$ cat src/rtl/btn_conditioner_if.sv
// rtl/btn_conditioner_if.sv - button pin in, conditioned level/pulses/count out
interface btn_conditioner_if #(
    parameter int CNT_W = 8
);
    logic             USER_BTN;
    logic             btn_level;
    logic             press_pulse;
    logic             release_pulse;
    logic             long_pulse;
    logic             repeat_pulse;
    logic [CNT_W-1:0] press_count;

    modport master (
        input  USER_BTN,
        output btn_level, press_pulse, release_pulse, long_pulse, repeat_pulse, press_count
    );

    modport slave (
        output USER_BTN,
        input  btn_level, press_pulse, release_pulse, long_pulse, repeat_pulse, press_count
    );
endinterface

$ cat src/rtl/btn_conditioner.sv
// rtl/btn_conditioner.sv - push-button sync, debounce, press/release/long pulses, press counter
// Optional auto-repeat pulse is built only when BTN_AUTOREPEAT_EN is defined.
module btn_conditioner #(
    parameter int DEBOUNCE_CYCLES = 120000,
    parameter int LONG_CYCLES     = 12000000,
    parameter int REPEAT_CYCLES   = 2400000,
    parameter bit BTN_ACTIVE_LOW  = 1'b1,
    parameter int CNT_W           = 8
) (
    input  logic                   CLK12M,
    input  logic                   RST_BTN,
    btn_conditioner_if.master      btn
);
    localparam int DB_W   = $clog2(DEBOUNCE_CYCLES + 1);
    localparam int HOLD_W = $clog2(LONG_CYCLES + 1);
    localparam logic [DB_W-1:0]   DB_MAX    = DB_W'(DEBOUNCE_CYCLES);
    localparam logic [HOLD_W-1:0] HOLD_MAX  = HOLD_W'(LONG_CYCLES);
    localparam logic [HOLD_W-1:0] HOLD_LAST = HOLD_W'(LONG_CYCLES - 1);

    generate
        if (DEBOUNCE_CYCLES < 2 || LONG_CYCLES <= DEBOUNCE_CYCLES || REPEAT_CYCLES < 1) begin : g_bad_params
            $error("btn_conditioner: illegal parameter set");
        end
    endgenerate

    typedef enum logic [1:0] {IDLE, DB_PRESS, HELD, DB_RELEASE} state_t;

    logic             pressed;
    logic             sync1;
    logic             s;
    state_t           state;
    logic [DB_W-1:0]  db_cnt;
    logic [HOLD_W-1:0] hold_cnt;
    logic             level_q;
    logic             press_q;
    logic             release_q;
    logic             long_q;
    logic [CNT_W-1:0] count_q;

    assign pressed = btn.USER_BTN ^ BTN_ACTIVE_LOW;

    always_ff @(posedge CLK12M or posedge RST_BTN) begin
        if (RST_BTN) begin
            sync1 <= 1'b0;
            s     <= 1'b0;
        end else begin
            sync1 <= pressed;
            s     <= sync1;
        end
    end

    // Debounce counter counts consecutive matching samples; hold counter saturates so long fires once.
    always_ff @(posedge CLK12M or posedge RST_BTN) begin
        if (RST_BTN) begin
            state     <= IDLE;
            db_cnt    <= '0;
            hold_cnt  <= '0;
            level_q   <= 1'b0;
            press_q   <= 1'b0;
            release_q <= 1'b0;
            long_q    <= 1'b0;
            count_q   <= '0;
        end else begin
            press_q   <= 1'b0;
            release_q <= 1'b0;
            long_q    <= 1'b0;
            case (state)
                IDLE: begin
                    level_q  <= 1'b0;
                    hold_cnt <= '0;
                    if (s) begin
                        state  <= DB_PRESS;
                        db_cnt <= DB_W'(1);
                    end else begin
                        db_cnt <= '0;
                    end
                end
                DB_PRESS: begin
                    if (!s) begin
                        state  <= IDLE;
                        db_cnt <= '0;
                    end else if (db_cnt >= DB_MAX) begin
                        state    <= HELD;
                        db_cnt   <= '0;
                        hold_cnt <= '0;
                        level_q  <= 1'b1;
                        press_q  <= 1'b1;
                        count_q  <= count_q + 1'b1;
                    end else begin
                        db_cnt <= db_cnt + 1'b1;
                    end
                end
                HELD: begin
                    if (hold_cnt < HOLD_MAX) begin
                        hold_cnt <= hold_cnt + 1'b1;
                        if (hold_cnt == HOLD_LAST) begin
                            long_q <= 1'b1;
                        end
                    end
                    if (!s) begin
                        state  <= DB_RELEASE;
                        db_cnt <= DB_W'(1);
                    end
                end
                DB_RELEASE: begin
                    if (s) begin
                        state  <= HELD;
                        db_cnt <= '0;
                    end else if (db_cnt >= DB_MAX) begin
                        state     <= IDLE;
                        db_cnt    <= '0;
                        level_q   <= 1'b0;
                        release_q <= 1'b1;
                    end else begin
                        db_cnt <= db_cnt + 1'b1;
                    end
                end
                default: state <= IDLE;
            endcase
        end
    end

`ifdef BTN_AUTOREPEAT_EN
    localparam int REP_W = $clog2(REPEAT_CYCLES + 1);
    localparam logic [REP_W-1:0] REP_LAST = REP_W'(REPEAT_CYCLES - 1);

    logic [REP_W-1:0] rep_cnt;
    logic             repeat_q;

    // Repeats only run once the hold counter has saturated, i.e. after long_pulse.
    always_ff @(posedge CLK12M or posedge RST_BTN) begin
        if (RST_BTN) begin
            rep_cnt  <= '0;
            repeat_q <= 1'b0;
        end else begin
            repeat_q <= 1'b0;
            if (state == IDLE) begin
                rep_cnt <= '0;
            end else if (state == HELD && hold_cnt == HOLD_MAX) begin
                if (rep_cnt == REP_LAST) begin
                    rep_cnt  <= '0;
                    repeat_q <= 1'b1;
                end else begin
                    rep_cnt <= rep_cnt + 1'b1;
                end
            end
        end
    end

    assign btn.repeat_pulse = repeat_q;
`else
    assign btn.repeat_pulse = 1'b0;
`endif

    assign btn.btn_level     = level_q;
    assign btn.press_pulse   = press_q;
    assign btn.release_pulse = release_q;
    assign btn.long_pulse    = long_q;
    assign btn.press_count   = count_q;
endmodule

$ cat src/flat_wrapper.sv
// flat-port wrapper written by rule: the top's interface ports become plain ports
module btn_conditioner_flat 
#(
    parameter int DEBOUNCE_CYCLES = 120000,
    parameter int LONG_CYCLES     = 12000000,
    parameter int REPEAT_CYCLES   = 2400000,
    parameter bit BTN_ACTIVE_LOW  = 1'b1,
    parameter int CNT_W           = 8
)
  (CLK12M, RST_BTN, btn_USER_BTN, btn_btn_level, btn_press_pulse, btn_release_pulse, btn_long_pulse, btn_repeat_pulse, btn_press_count);
  btn_conditioner_if #(.CNT_W(CNT_W)) btn_i ();
  input  logic CLK12M;
  input  logic RST_BTN;
  input wire logic [$bits(btn_i.USER_BTN)-1:0] btn_USER_BTN;
  output wire logic [$bits(btn_i.btn_level)-1:0] btn_btn_level;
  output wire logic [$bits(btn_i.press_pulse)-1:0] btn_press_pulse;
  output wire logic [$bits(btn_i.release_pulse)-1:0] btn_release_pulse;
  output wire logic [$bits(btn_i.long_pulse)-1:0] btn_long_pulse;
  output wire logic [$bits(btn_i.repeat_pulse)-1:0] btn_repeat_pulse;
  output wire logic [$bits(btn_i.press_count)-1:0] btn_press_count;
  assign btn_i.USER_BTN = btn_USER_BTN;
  assign btn_btn_level = btn_i.btn_level;
  assign btn_press_pulse = btn_i.press_pulse;
  assign btn_release_pulse = btn_i.release_pulse;
  assign btn_long_pulse = btn_i.long_pulse;
  assign btn_repeat_pulse = btn_i.repeat_pulse;
  assign btn_press_count = btn_i.press_count;
  btn_conditioner #(.DEBOUNCE_CYCLES(DEBOUNCE_CYCLES), .LONG_CYCLES(LONG_CYCLES), .REPEAT_CYCLES(REPEAT_CYCLES), .BTN_ACTIVE_LOW(BTN_ACTIVE_LOW), .CNT_W(CNT_W)) u_core (.CLK12M(CLK12M), .RST_BTN(RST_BTN), .btn(btn_i));
endmodule
$ cat config.mk
export PLATFORM = ihp-sg13g2
export DESIGN_NAME = btn_conditioner_flat
export DESIGN_NICKNAME = d
export VERILOG_FILES = /design/src/rtl/btn_conditioner_if.sv /design/src/rtl/btn_conditioner.sv /design/src/flat_wrapper.sv
export SDC_FILE = /design/constraint.sdc
export NUM_CORES = 1
export LEC_CHECK = 0
export ABC_AREA = 0
export ABC_CLOCK_PERIOD_IN_PS = 3870
export BUFFER_PORTS_ARGS = -buffer_cell sg13g2_buf_4
export CAP_MARGIN = 20
export CORE_MARGIN = 20
export CORE_UTILIZATION = 55
export DETAILED_ROUTE_END_ITERATION = 8
export PLACE_DENSITY = 0.79
export SYNTH_ARGS = -nofsm -noshare
export SYNTH_HDL_FRONTEND = slang
export SYNTH_SLANG_ARGS = --single-unit
export TNS_END_PERCENT = 1
$ cat constraint.sdc
create_clock -name CLK12M -period 3.87 [get_ports CLK12M]
set_input_delay 0.1935 -clock CLK12M [delete_from_list [all_inputs] [get_ports CLK12M]]
set_output_delay 0.1935 -clock CLK12M [all_outputs]
set_load 0.005 [all_outputs]
# After elaboration in Yosys (flattened, before gate mapping)
# Cells that the tools add are included.
[classes]
add_sub_neg = 3
n_mul = 0
n_div = 0
n_lt_le_gt_ge = 2
eq_ne = 13
shifts = 0
mux = 30
n_bitwise = 1
n_reduce_logical = 7
[op_table]
columns = ["cell", "n"]
rows = [
  ["2-to-1 mux 24 bit", 3],
  ["case mux 24 bit (3 select lines)", 1],
  ["2-to-1 mux 17 bit", 4],
  ["case mux 17 bit (4 select lines)", 1],
  ["adder 24 x 1 -> 24 bit (second input constant)", 1],
  ["== test 24 bit (second input constant)", 1],
  ["less-than comparator 24 bit (second input constant)", 1],
  ["adder 17 x 1 -> 17 bit (second input constant)", 1],
  ["greater-or-equal comparator 17 bit (second input constant)", 1],
  ["2-to-1 mux 1 bit", 13],
  ["2-to-1 mux 2 bit", 6],
  ["!= test 2 x 1 -> 1 bit (second input constant)", 5],
  ["adder 8 x 1 -> 8 bit (second input constant)", 1],
  ["case mux 2 bit (4 select lines)", 1],
  ["AND reduction 4 bit", 2],
  ["nonzero test 3 bit", 2],
  ["AND reduction 5 bit", 1],
  ["== test 2 bit (second input constant)", 2],
  ["!= test 2 bit (second input constant)", 2],
  ["!= test 3 x 1 -> 1 bit (second input constant)", 1],
  ["!= test 3 bit (second input constant)", 1],
  ["case mux 1 bit (3 select lines)", 1],
  ["AND reduction 3 bit", 1],
  ["== test 2 x 1 -> 1 bit (second input constant)", 1],
  ["other kinds (2)", 2],
]
[word_totals]
regBits = 57
latchBits = 0
ram_bits = 0
rom_bits = 0
in_bits = 3
output_inout_bits = 13
word_cells = 66
memories = 0

# Longest topological paths before layout
# Gate-level depths: netlist of run 1.
[depth]
word_depth = 4
ltp_mapped = 9
depth_no_buf = 5

# Worst setup path after synthesis of run 1
# Ideal clock, no wire load.
[synth_timing]
path_type = "flip-flop to flip-flop"
start = "reg u_core.hold_cnt[20]"
end = "reg u_core.hold_cnt[15]"
arrival_ps = 1021
required_time_ps = 3744
setup_slack_ps = 2722
path_stages_with_launch = 9
n_path_buf = 3
path_cell_list = "dfrbpq_1 nand4_1 nor4_2 a221oi_1 buf_4 a21o_1 buf_8 buf_8 o21ai_1"
[synth_between]
elab_chain_cells = 3
[synth_rtl]
columns = ["element", "line_no", "text"]
rows = [
  ["from (decl)", "btn_conditioner.sv:33", "logic [HOLD_W-1:0] hold_cnt;"],
  ["from (signal assigned)", "btn_conditioner.sv:95", "hold_cnt <= hold_cnt + 1'b1;"],
  ["less-than comparator 24 bit", "btn_conditioner.sv:94", "if (hold_cnt < HOLD_MAX) begin"],
  ["!= test 2 x 1 -> 1 bit (no line)", "-", ""],
  ["AND reduction 4 bit (no line)", "-", ""],
]
# No other way between the ends.
# A chain may end at the register's enable or synchronous reset.

# Final worst setup path of run 1
[layout_timing]
start = "reg u_core.hold_cnt[20]"
end = "reg u_core.hold_cnt[13]"
# The elaborated chain is that of the path after synthesis.

==> results.txt, run 1 <==
----------------------------------------------------
[Outcome]
  Run status ... complete, but fails checks
  Failing checks ... max-fanout violations

[Setup path]
  Most frequent cell on the critical path ... sg13g2_buf_1
  Reg2Reg Depth ... 7
  Ordered cell list for the critical path ... nand4_1 -> nor4_2 -> a221oi_1 -> buf_1 -> a21o_1 -> buf_1 -> o21ai_1
  Crit end category ... flop
  Kind of cell adding the most delay to the critical path ... compound AO/OA/AOI/OAI gates
  Critical Path Slowest Stage Cell ... sg13g2_dfrbpq_1
  Number of stages on the worst setup path ... 7
  Start-to-end type of the worst setup path ... reg2reg
  Crit start category ... flop
  Count of buffer and inverter cells on the critical path ... 2
  Worst Path Required ... 4.07 ns
  Biggest cell delay along the critical path ... 0.23 ns
  Arrival time of data at the critical path endpoint ... 1.84 ns
  Max Fanout on Critical Path ... 8

[Die]
  Std cell rows ... 26
  Height of the die ... 141.5 um
  Floorplan Core Area ... 9954 sq um
  Die ar. ... 20030 sq um
  Initial Util ... 0.5696
  Taps Inserted ... 0
  Die X-Extent ... 141.5 um
  Number of primary I/O pins ... 16

[Global route]
  Total GRT Usage ... 0.06834
  GR Overflow Total ... 0
  Wire length of the first global-routing pass ... 15390 um
  Maximum number of pins on one net before global-route repair ... 17
  Initial antenna violation count ... 0
  Number of global-route vias before repair ... 2572

[Final layout]
  Area overhead of the layout relative to synthesis ... 10.98%
  Post-layout instance count excluding filler cells ... 394
  Post-layout net count ... 392
  Fill cell count ... 501
  Finished Core Util ... 0.6322
  Post-route design area ... 6292 sq um
  Count of inserted antenna diode cells ... 0
  Fraction of layout cells with a size suffix above 1 ... 0.08883

[Run]
  Number of max-cap violations ... 0

[Clock tree]
  Clock latency on the worst-skew pair ... 0.33 ns
  Post-CTS Setup Bufs ... 0
  Number of buffers added by the clock tree synthesis step ... 17
  Number of hold-repair buffers added at the cts stage ... 1
  Clock transition at the register clock pins on the worst setup and hold paths after CTS ... 0.03 ns
  H-Tree Depth ... 4
  Clk root buf ... sg13g2_buf_4
  TritonCTS clock tree ... built
  Longest Clk Path Bufs ... 2
  # clock sinks ... 57
  Number of gates resized after cts ... 0

[STA]
  Worst clock skew ... 0.003997 ns
  Pins over their fanout limit ... 1
  Setup repair after global routing missed its margin ... no
  Hold violation count in the final report ... 0
  Min Clock Period, post-route ... 1.643 ns
  Number of pins exceeding their max-slew limit in the final report ... 0
  Smallest setup slack after layout ... 2.227 ns
  Transition at the pin with the smallest max-transition slack ... 0.5037 ns
  Finish-stage setup viols ... 0
  Setup TNS ... 0 ns
  Worst rel slew slack ... 0.7991
  Post-route fraction of the period consumed by the critical path ... 0.4246
  Highest attainable clock frequency ... 608.6 MHz

[Synth]
  Area share of the largest cell type after synthesis ... 0.4925
  Synthesized instance count ... 350
  Synth top area cells ... sg13g2_dfrbpq_1 49%, sg13g2_a21oi_1 6.7%, sg13g2_nand2_1 3.8%, sg13g2_o21ai_1 3.4%, sg13g2_xnor2_1 3.1%
  Cell Area, Synth ... 5670 sq um
  Most area-hungry cell type in the Yosys netlist ... sg13g2_dfrbpq_1
  Number of flip-flops and latches in the synthesized netlist ... 57
  Total number of yosys warnings ... 1
  Register area share after synthesis ... 0.4925
  Synth cell types ... 33
  Post-synthesis net count ... 353
  Post-Syn Area per Cell ... 16.20 sq um

[Detailed routing]
  Wire length on Metal3 ... 4062 um
  Post-route antenna net violation count ... 0
  Metal4 wire length ... 462 um
  Total iterations of the first detailed-routing run ... 4
  Total routed wire length on the Metal2 layer ... 4730 um
  Via Count ... 2631
  DRT iter0 DRCs ... 231
  Drt via density ... 6.678
  Post-detailed-route DRC marker count ... 0
  WL per Instance ... 23.49 um
  Final routed wirelength across all metal layers ... 9254 um

[Place]
  Last weighted congestion value of the routability-driven placer ... 0.4760
  Instance count after placement with tap cells included ... 369
  Post-Place Setup Slack ... 2.246 ns
  Area of placed instances ... 5846 sq um
  Total of buffers placed on input and output ports ... 14
  Half-perimeter wire length after placement ... 6676 um

[Power and ir drop]
  Areal power density over the cells ... 209.0 nW/um^2
  Worst vdd rail ir drop ... 1898 uV
  Static leakage power ... 260.8 nW

[Worst hold path]
  HP Class ... in2async

----------------------------------------------------
-- per-layer routing --
layer / track usage / part of all wire / vias to the layer above
Metal5: 0 / 0 / -
Metal3: 0.1013 / 0.44 / 86
Metal4: 0.0002366 / 0.050 / 0
Metal2: 0.1820 / 0.51 / 1182
Metal1: - / - / 1363
-- placed cells by master, fill, tap and decap left out, types with 12 or more instances in the layout --
cell type	instances
sg13g2_nor2_1	16
sg13g2_nand3_1	15
sg13g2_buf_8	16
sg13g2_inv_1	36
sg13g2_buf_4	15
sg13g2_nand4_1	14
sg13g2_dfrbpq_1	57
sg13g2_a21oi_1	42
sg13g2_xnor2_1	12
sg13g2_a22oi_1	14
sg13g2_o21ai_1	21
sg13g2_nand2_1	30
sg13g2_buf_1	25
-- registers in the layout (all words and copies together) (netlist names) --
register and count:
u_core.db_cnt 17, u_core.state 2, u_core.btn.btn_level 1, u_core.s 1
u_core.btn.release_pulse 1, u_core.hold_cnt 24, u_core.btn.long_pulse 1, u_core.btn.press_count 8
u_core.sync1 1, u_core.btn.press_pulse 1
-- cells by family (layout without fill, tap and decap cells) --
family,Yosys count,in the layout,synth area share
simple gates,126,126,0.2115
compound gates,86,86,0.1494
flops,57,57,0.4925
buf+inv,51,95,0.06721
xor+xnor,23,23,0.05889
mux,6,6,0.01920
other cells,1,1,0.001280
-- Yosys cell counts --
cell type	instances
sg13g2_a21o_1	4
sg13g2_a21oi_1	42
sg13g2_a221oi_1	5
sg13g2_a22oi_1	14
sg13g2_and2_1	5
sg13g2_and3_1	4
sg13g2_and4_1	7
sg13g2_buf_1	10
sg13g2_buf_2	5
sg13g2_buf_4	3
sg13g2_buf_8	2
sg13g2_dfrbpq_1	57
sg13g2_inv_1	29
sg13g2_inv_2	2
sg13g2_mux2_1	6
sg13g2_nand2_1	30
sg13g2_nand2_2	1
sg13g2_nand2b_1	3
sg13g2_nand3_1	15
sg13g2_nand3b_1	3
sg13g2_nand4_1	14
sg13g2_nor2_1	16
sg13g2_nor2b_1	3
sg13g2_nor3_1	11
sg13g2_nor4_1	7
sg13g2_nor4_2	1
sg13g2_o21ai_1	21
sg13g2_or2_1	1
sg13g2_or3_1	2
sg13g2_or4_1	3
sg13g2_tielo	1
sg13g2_xnor2_1	12
sg13g2_xor2_1	11
-- final cells by class --
type,instances,area (sq um),share of cell area
clock buffer,17,391.9,0.06228
clock inverter,7,38.10,0.006055
inverter,31,172.4,0.02739
multi-input combinational,241,2489,0.3956
sequential,57,2792,0.4438
tie,1,7.258,0.001153
timing repair buffer,40,401.0,0.06373
-- report_power, final --
| group | switching (mW) | total, mW | internal, mW |
|---|---|---|---|
| clock | 0.175 | 0.491 | 0.316 |
| sequential | 0.00219 | 0.800 | 0.798 |
| combinational | 0.0162 | 0.0234 | 0.00722 |
| total | 0.193 | 1.31 | 1.12 |
-- worst reg2reg max path: stages, from the launching register on --
cell and delay, ns:
sg13g2_dfrbpq_1 0.23, sg13g2_nand4_1 0.17, sg13g2_nor4_2 0.22, sg13g2_a221oi_1 0.23, sg13g2_buf_1 0.19, sg13g2_a21o_1 0.19
sg13g2_buf_1 0.17, sg13g2_o21ai_1 0.11
-- final timing paths --
kind	start	endpoint	slack, ns
worst max-delay path	u_core.hold_cnt[20]	u_core.hold_cnt[13]	2.23
worst min-delay path	RST_BTN	u_core.btn.long_pulse	0.16
worst max register to register	u_core.hold_cnt[20]	u_core.hold_cnt[13]	2.23
worst min register to register	u_core.sync1	u_core.s	0.20
max in group asynchronous	RST_BTN	u_core.hold_cnt[1]	2.95
min in group CLK12M	u_core.sync1	u_core.s	0.20
-- through the flow --
| stage | power (mW) | hold slack (ns) |
|---|---|---|
| floorplan | 0.8264 | 0.1836 |
| global placement | 0.8305 | 0.1853 |
| detailed placement | 0.8310 | 0.1897 |
| CTS | 1.326 | 0.1590 |
| global route | 1.353 | 0.1666 |
| finish | 1.315 | 0.1609 |
Note: power is estimated with default switching activity, not from simulation.
==> run 2: changes to the inputs <==
ABC_CLOCK_PERIOD_IN_PS = 1600   (was 3870)
clock period = 1.6 ns   (was 3.87 ns; I/O delays follow)
==> run 2 against run 1 <==
The flow still finishes with violations (max-fanout violations). First-iteration DRC count down 17%. Sequential share of layout area down 0.53 points. Sequential power up 140%. Final area up 1.2%. Global-route usage up 0.11 points. Combinational power rose to 2.6 times the previous value. Critical path depth down 2. Critical path type unchanged. Largest power group unchanged.
==> results.txt, run 2 (synthesis results as in run 1) <==
----------------------------------------------------
[Outcome]
  Run status ... complete, but fails checks
  Failing checks ... max-fanout violations

[Setup path]
  Count of buffer and inverter cells on the critical path ... 1 (-1)
  Critical path startpoint ... u_core.db_cnt[14]
  Biggest cell delay along the critical path ... 0.28 ns (+0.05 ns)
  Crit start category ... flop
  Max Fanout on Critical Path ... 8 (unchanged)
  Start-to-end type of the worst setup path ... reg2reg
  Most frequent cell on the critical path ... sg13g2_a21oi_1
  Ordered cell list for the critical path ... nand3_1 -> a21oi_1 -> or4_1 -> buf_1 -> a21oi_1
  Critical Path Slowest Stage Cell ... sg13g2_a21oi_1
  Worst r2r src ... u_core.db_cnt[14]
  Worst Path Required ... 1.79 ns (-2.28 ns)
  Arrival time of data at the critical path endpoint ... 1.64 ns (-0.20 ns)
  Reg-to-reg endpoint ... u_core.db_cnt[3]
  Kind of cell adding the most delay to the critical path ... simple AND/OR/NAND/NOR gates
  Crit end category ... flop
  Reg2Reg Depth ... 5 (-2)
  Register-to-register path setup slack ... 0.15 ns (-2.07 ns)

[Clock tree]
  Longest Clk Path Bufs ... 2 (unchanged)
  TritonCTS clock tree ... built
  Clk root buf ... sg13g2_buf_4
  H-Tree Depth ... 4 (unchanged)
  Number of buffers added by the clock tree synthesis step ... 17 (unchanged)
  # clock sinks ... 57 (unchanged)
  Number of hold-repair buffers added at the cts stage ... 1 (unchanged)
  Post-CTS Setup Bufs ... 0 (unchanged)
  Clock latency on the worst-skew pair ... 0.33 ns (about the same)
  Number of gates resized after cts ... 0 (unchanged)
  Clock transition at the register clock pins on the worst setup and hold paths after CTS ... 0.03 ns (about the same)

[Final layout]
  Leading cell type in the layout, fill and taps excluded ... sg13g2_dfrbpq_1
  Count of inserted antenna diode cells ... 0 (unchanged)
  Largest register by flop count ... u_core.hold_cnt
  Post-route design area ... 6369 sq um (+1.2%)
  Post-layout net count ... 401 (+2.3%)
  Area overhead of the layout relative to synthesis ... 12.32%
  Fraction of layout cells with a size suffix above 1 ... 0.09429 (+0.005460)
  Commonest non-fill, non-tap cells in the layout ... 57 x sg13g2_dfrbpq_1, 42 x sg13g2_a21oi_1, 36 x sg13g2_inv_1
  Max reg flops ... 24 (unchanged)

[STA]
  Finish-stage setup viols ... 0 (unchanged)
  Post-route fraction of the period consumed by the critical path ... 0.9051 (+0.4805)
  Pins over their fanout limit ... 1 (unchanged)
  Hold violation count in the final report ... 0 (unchanged)
  Setup TNS ... 0 ns (unchanged)
  Setup repair after global routing missed its margin ... no
  Worst rel slew slack ... 0.8518 (+0.05268)
  Transition at the pin with the smallest max-transition slack ... 0.3716 ns (-0.1321 ns)
  Worst clock skew ... 0.003435 ns (-0.0005616 ns)
  Number of pins exceeding their max-slew limit in the final report ... 0 (unchanged)
  Min Clock Period, post-route ... 1.448 ns (-0.1951 ns)
  Highest attainable clock frequency ... 690.6 MHz (+13%)
  Final hold slack ... 0.1218 ns (-0.03916 ns)

[Power and ir drop]
  Pint ... 2.715 mW (+140%)
  Static leakage power ... 257.9 nW (-1.1%)
  Areal power density over the cells ... 499.4 nW/um^2 (+140%)
  Worst vdd rail ir drop ... 3117 uV (+64%)
  Proportion of power drawn by flip-flops and latches ... 0.609 (about the same)
  Gate power share ... 0.019 (about the same)
  Clock network power share ... 0.372 (about the same)
  Switching share of total power ... 0.1462 (-0.0007029)
  Sw Pwr ... 0.4650 mW (+140%)

[Detailed routing]
  Total iterations of the first detailed-routing run ... 4 (unchanged)
  Via Count ... 2628 (-0.11%)
  Drt via density ... 6.521 (-2.3%)
  DRT iter0 DRCs ... 192 (-17%)
  Post-route antenna net violation count ... 0 (unchanged)
  Post-detailed-route DRC marker count ... 0 (unchanged)
  WL per Instance ... 23.43 um (-0.25%)
  Final routed wirelength across all metal layers ... 9442 um (+2.0%)

[Place]
  Total of buffers placed on input and output ports ... 14 (unchanged)
  Half-perimeter wire length after placement ... 7089 um (+6.2%)
  Last weighted congestion value of the routability-driven placer ... 0.5009 (+5.2%)
  Area of placed instances ... 5922 sq um (+1.3%)

[Run]
  Number of max-cap violations ... 0 (unchanged)

[Die]
  Height of the die ... 141.5 um (unchanged)
  Number of primary I/O pins ... 16 (unchanged)
  Die ar. ... 20030 sq um (unchanged)
  Initial Util ... 0.5696 (unchanged)
  Floorplan Core Area ... 9954 sq um (unchanged)
  Die X-Extent ... 141.5 um (unchanged)
  Taps Inserted ... 0 (unchanged)
  Std cell rows ... 26 (unchanged)

[Global route]
  Number of global-route vias before repair ... 2665 (+3.6%)
  Initial antenna violation count ... 0 (unchanged)
  Maximum number of pins on one net before global-route repair ... 17 (unchanged)
  Total GRT Usage ... 0.06941 (+0.001073)
  GR Overflow Total ... 0 (unchanged)
  Wire length of the first global-routing pass ... 15720 um (+2.2%)

[Worst hold path]
  HP Class ... in2async

----------------------------------------------------
-- run 2: cell types whose count changed in the layout (fill, tap and decap cells not counted), sizes merged --
cell	delta
buf	+9
-- run 2: layer usage --
metal   GRT usage  wire length [um]  vias up
Metal2     0.1751              5010     1174
Metal5          0                35        -
Metal4  0.0007099               340        3
Metal3     0.1099              4056       66
Metal1          -                 -     1385
-- run 2: layout make-up --
| class | instances | area (sq um) |
|---|---|---|
| repair buffers | 49 | 477.2 |
| clock inverters | 7 | 38.10 |
| multi-input cells | 241 | 2489 |
| flip-flops and latches | 57 | 2792 |
| fillers | 502 | 3585 |
| clock buffers | 17 | 391.9 |
| tie cells | 1 | 7.258 |
| inverters | 31 | 172.4 |
-- run 2: worst max path at each step --
stage | end | slack [ns] | cells past startpoint
final | u_core.db_cnt[3] | 0.15 | 5
after global routing | u_core.db_cnt[3] | 0.02 | 5
after CTS | u_core.db_cnt[3] | 0.18 | 5
after detailed placement | u_core.hold_cnt[14] | 0.23 | 5
after global placement | u_core.hold_cnt[14] | 0.25 | 6
after floorplan | u_core.btn.btn_level | 0.31 | 1
-- run 2: worst register-to-register path, stage by stage (launching register included) --
cell and delay (ns):
sg13g2_dfrbpq_1 0.23, sg13g2_nand3_1 0.24, sg13g2_a21oi_1 0.28, sg13g2_or4_1 0.25, sg13g2_buf_1 0.20, sg13g2_a21oi_1 0.12
-- run 2: stage by stage --
| stage | util | power (mW) | instances | worst slack, ns |
|---|---|---|---|---|
| after floorplan | - | 1.999 | 350 | 0.3129 |
| after global placement | 0.5950 | 2.013 | 378 | 0.2457 |
| after detailed placement | 0.5950 | 2.014 | 378 | 0.2337 |
| after CTS | 0.6398 | 3.206 | 403 | 0.1797 |
| after global routing | 0.6398 | 3.269 | 403 | 0.02423 |
| final | 0.6398 | 3.180 | 403 | 0.1519 |
-- run 2: power groups by stage --
| stage | Sequential, mW | Combinational (mW) | Clock (mW) |
|---|---|---|---|
| 2_1_floorplan | 1.95 | 0.0449 | 0 |
| 3_3_place_gp | 1.95 | 0.0584 | 0 |
| 5_1_grt | 1.94 | 0.0676 | 1.27 |
| 4_1_cts | 1.94 | 0.0613 | 1.21 |
| 3_5_place_dp | 1.95 | 0.0595 | 0 |
| 6_report | 1.94 | 0.0608 | 1.18 |
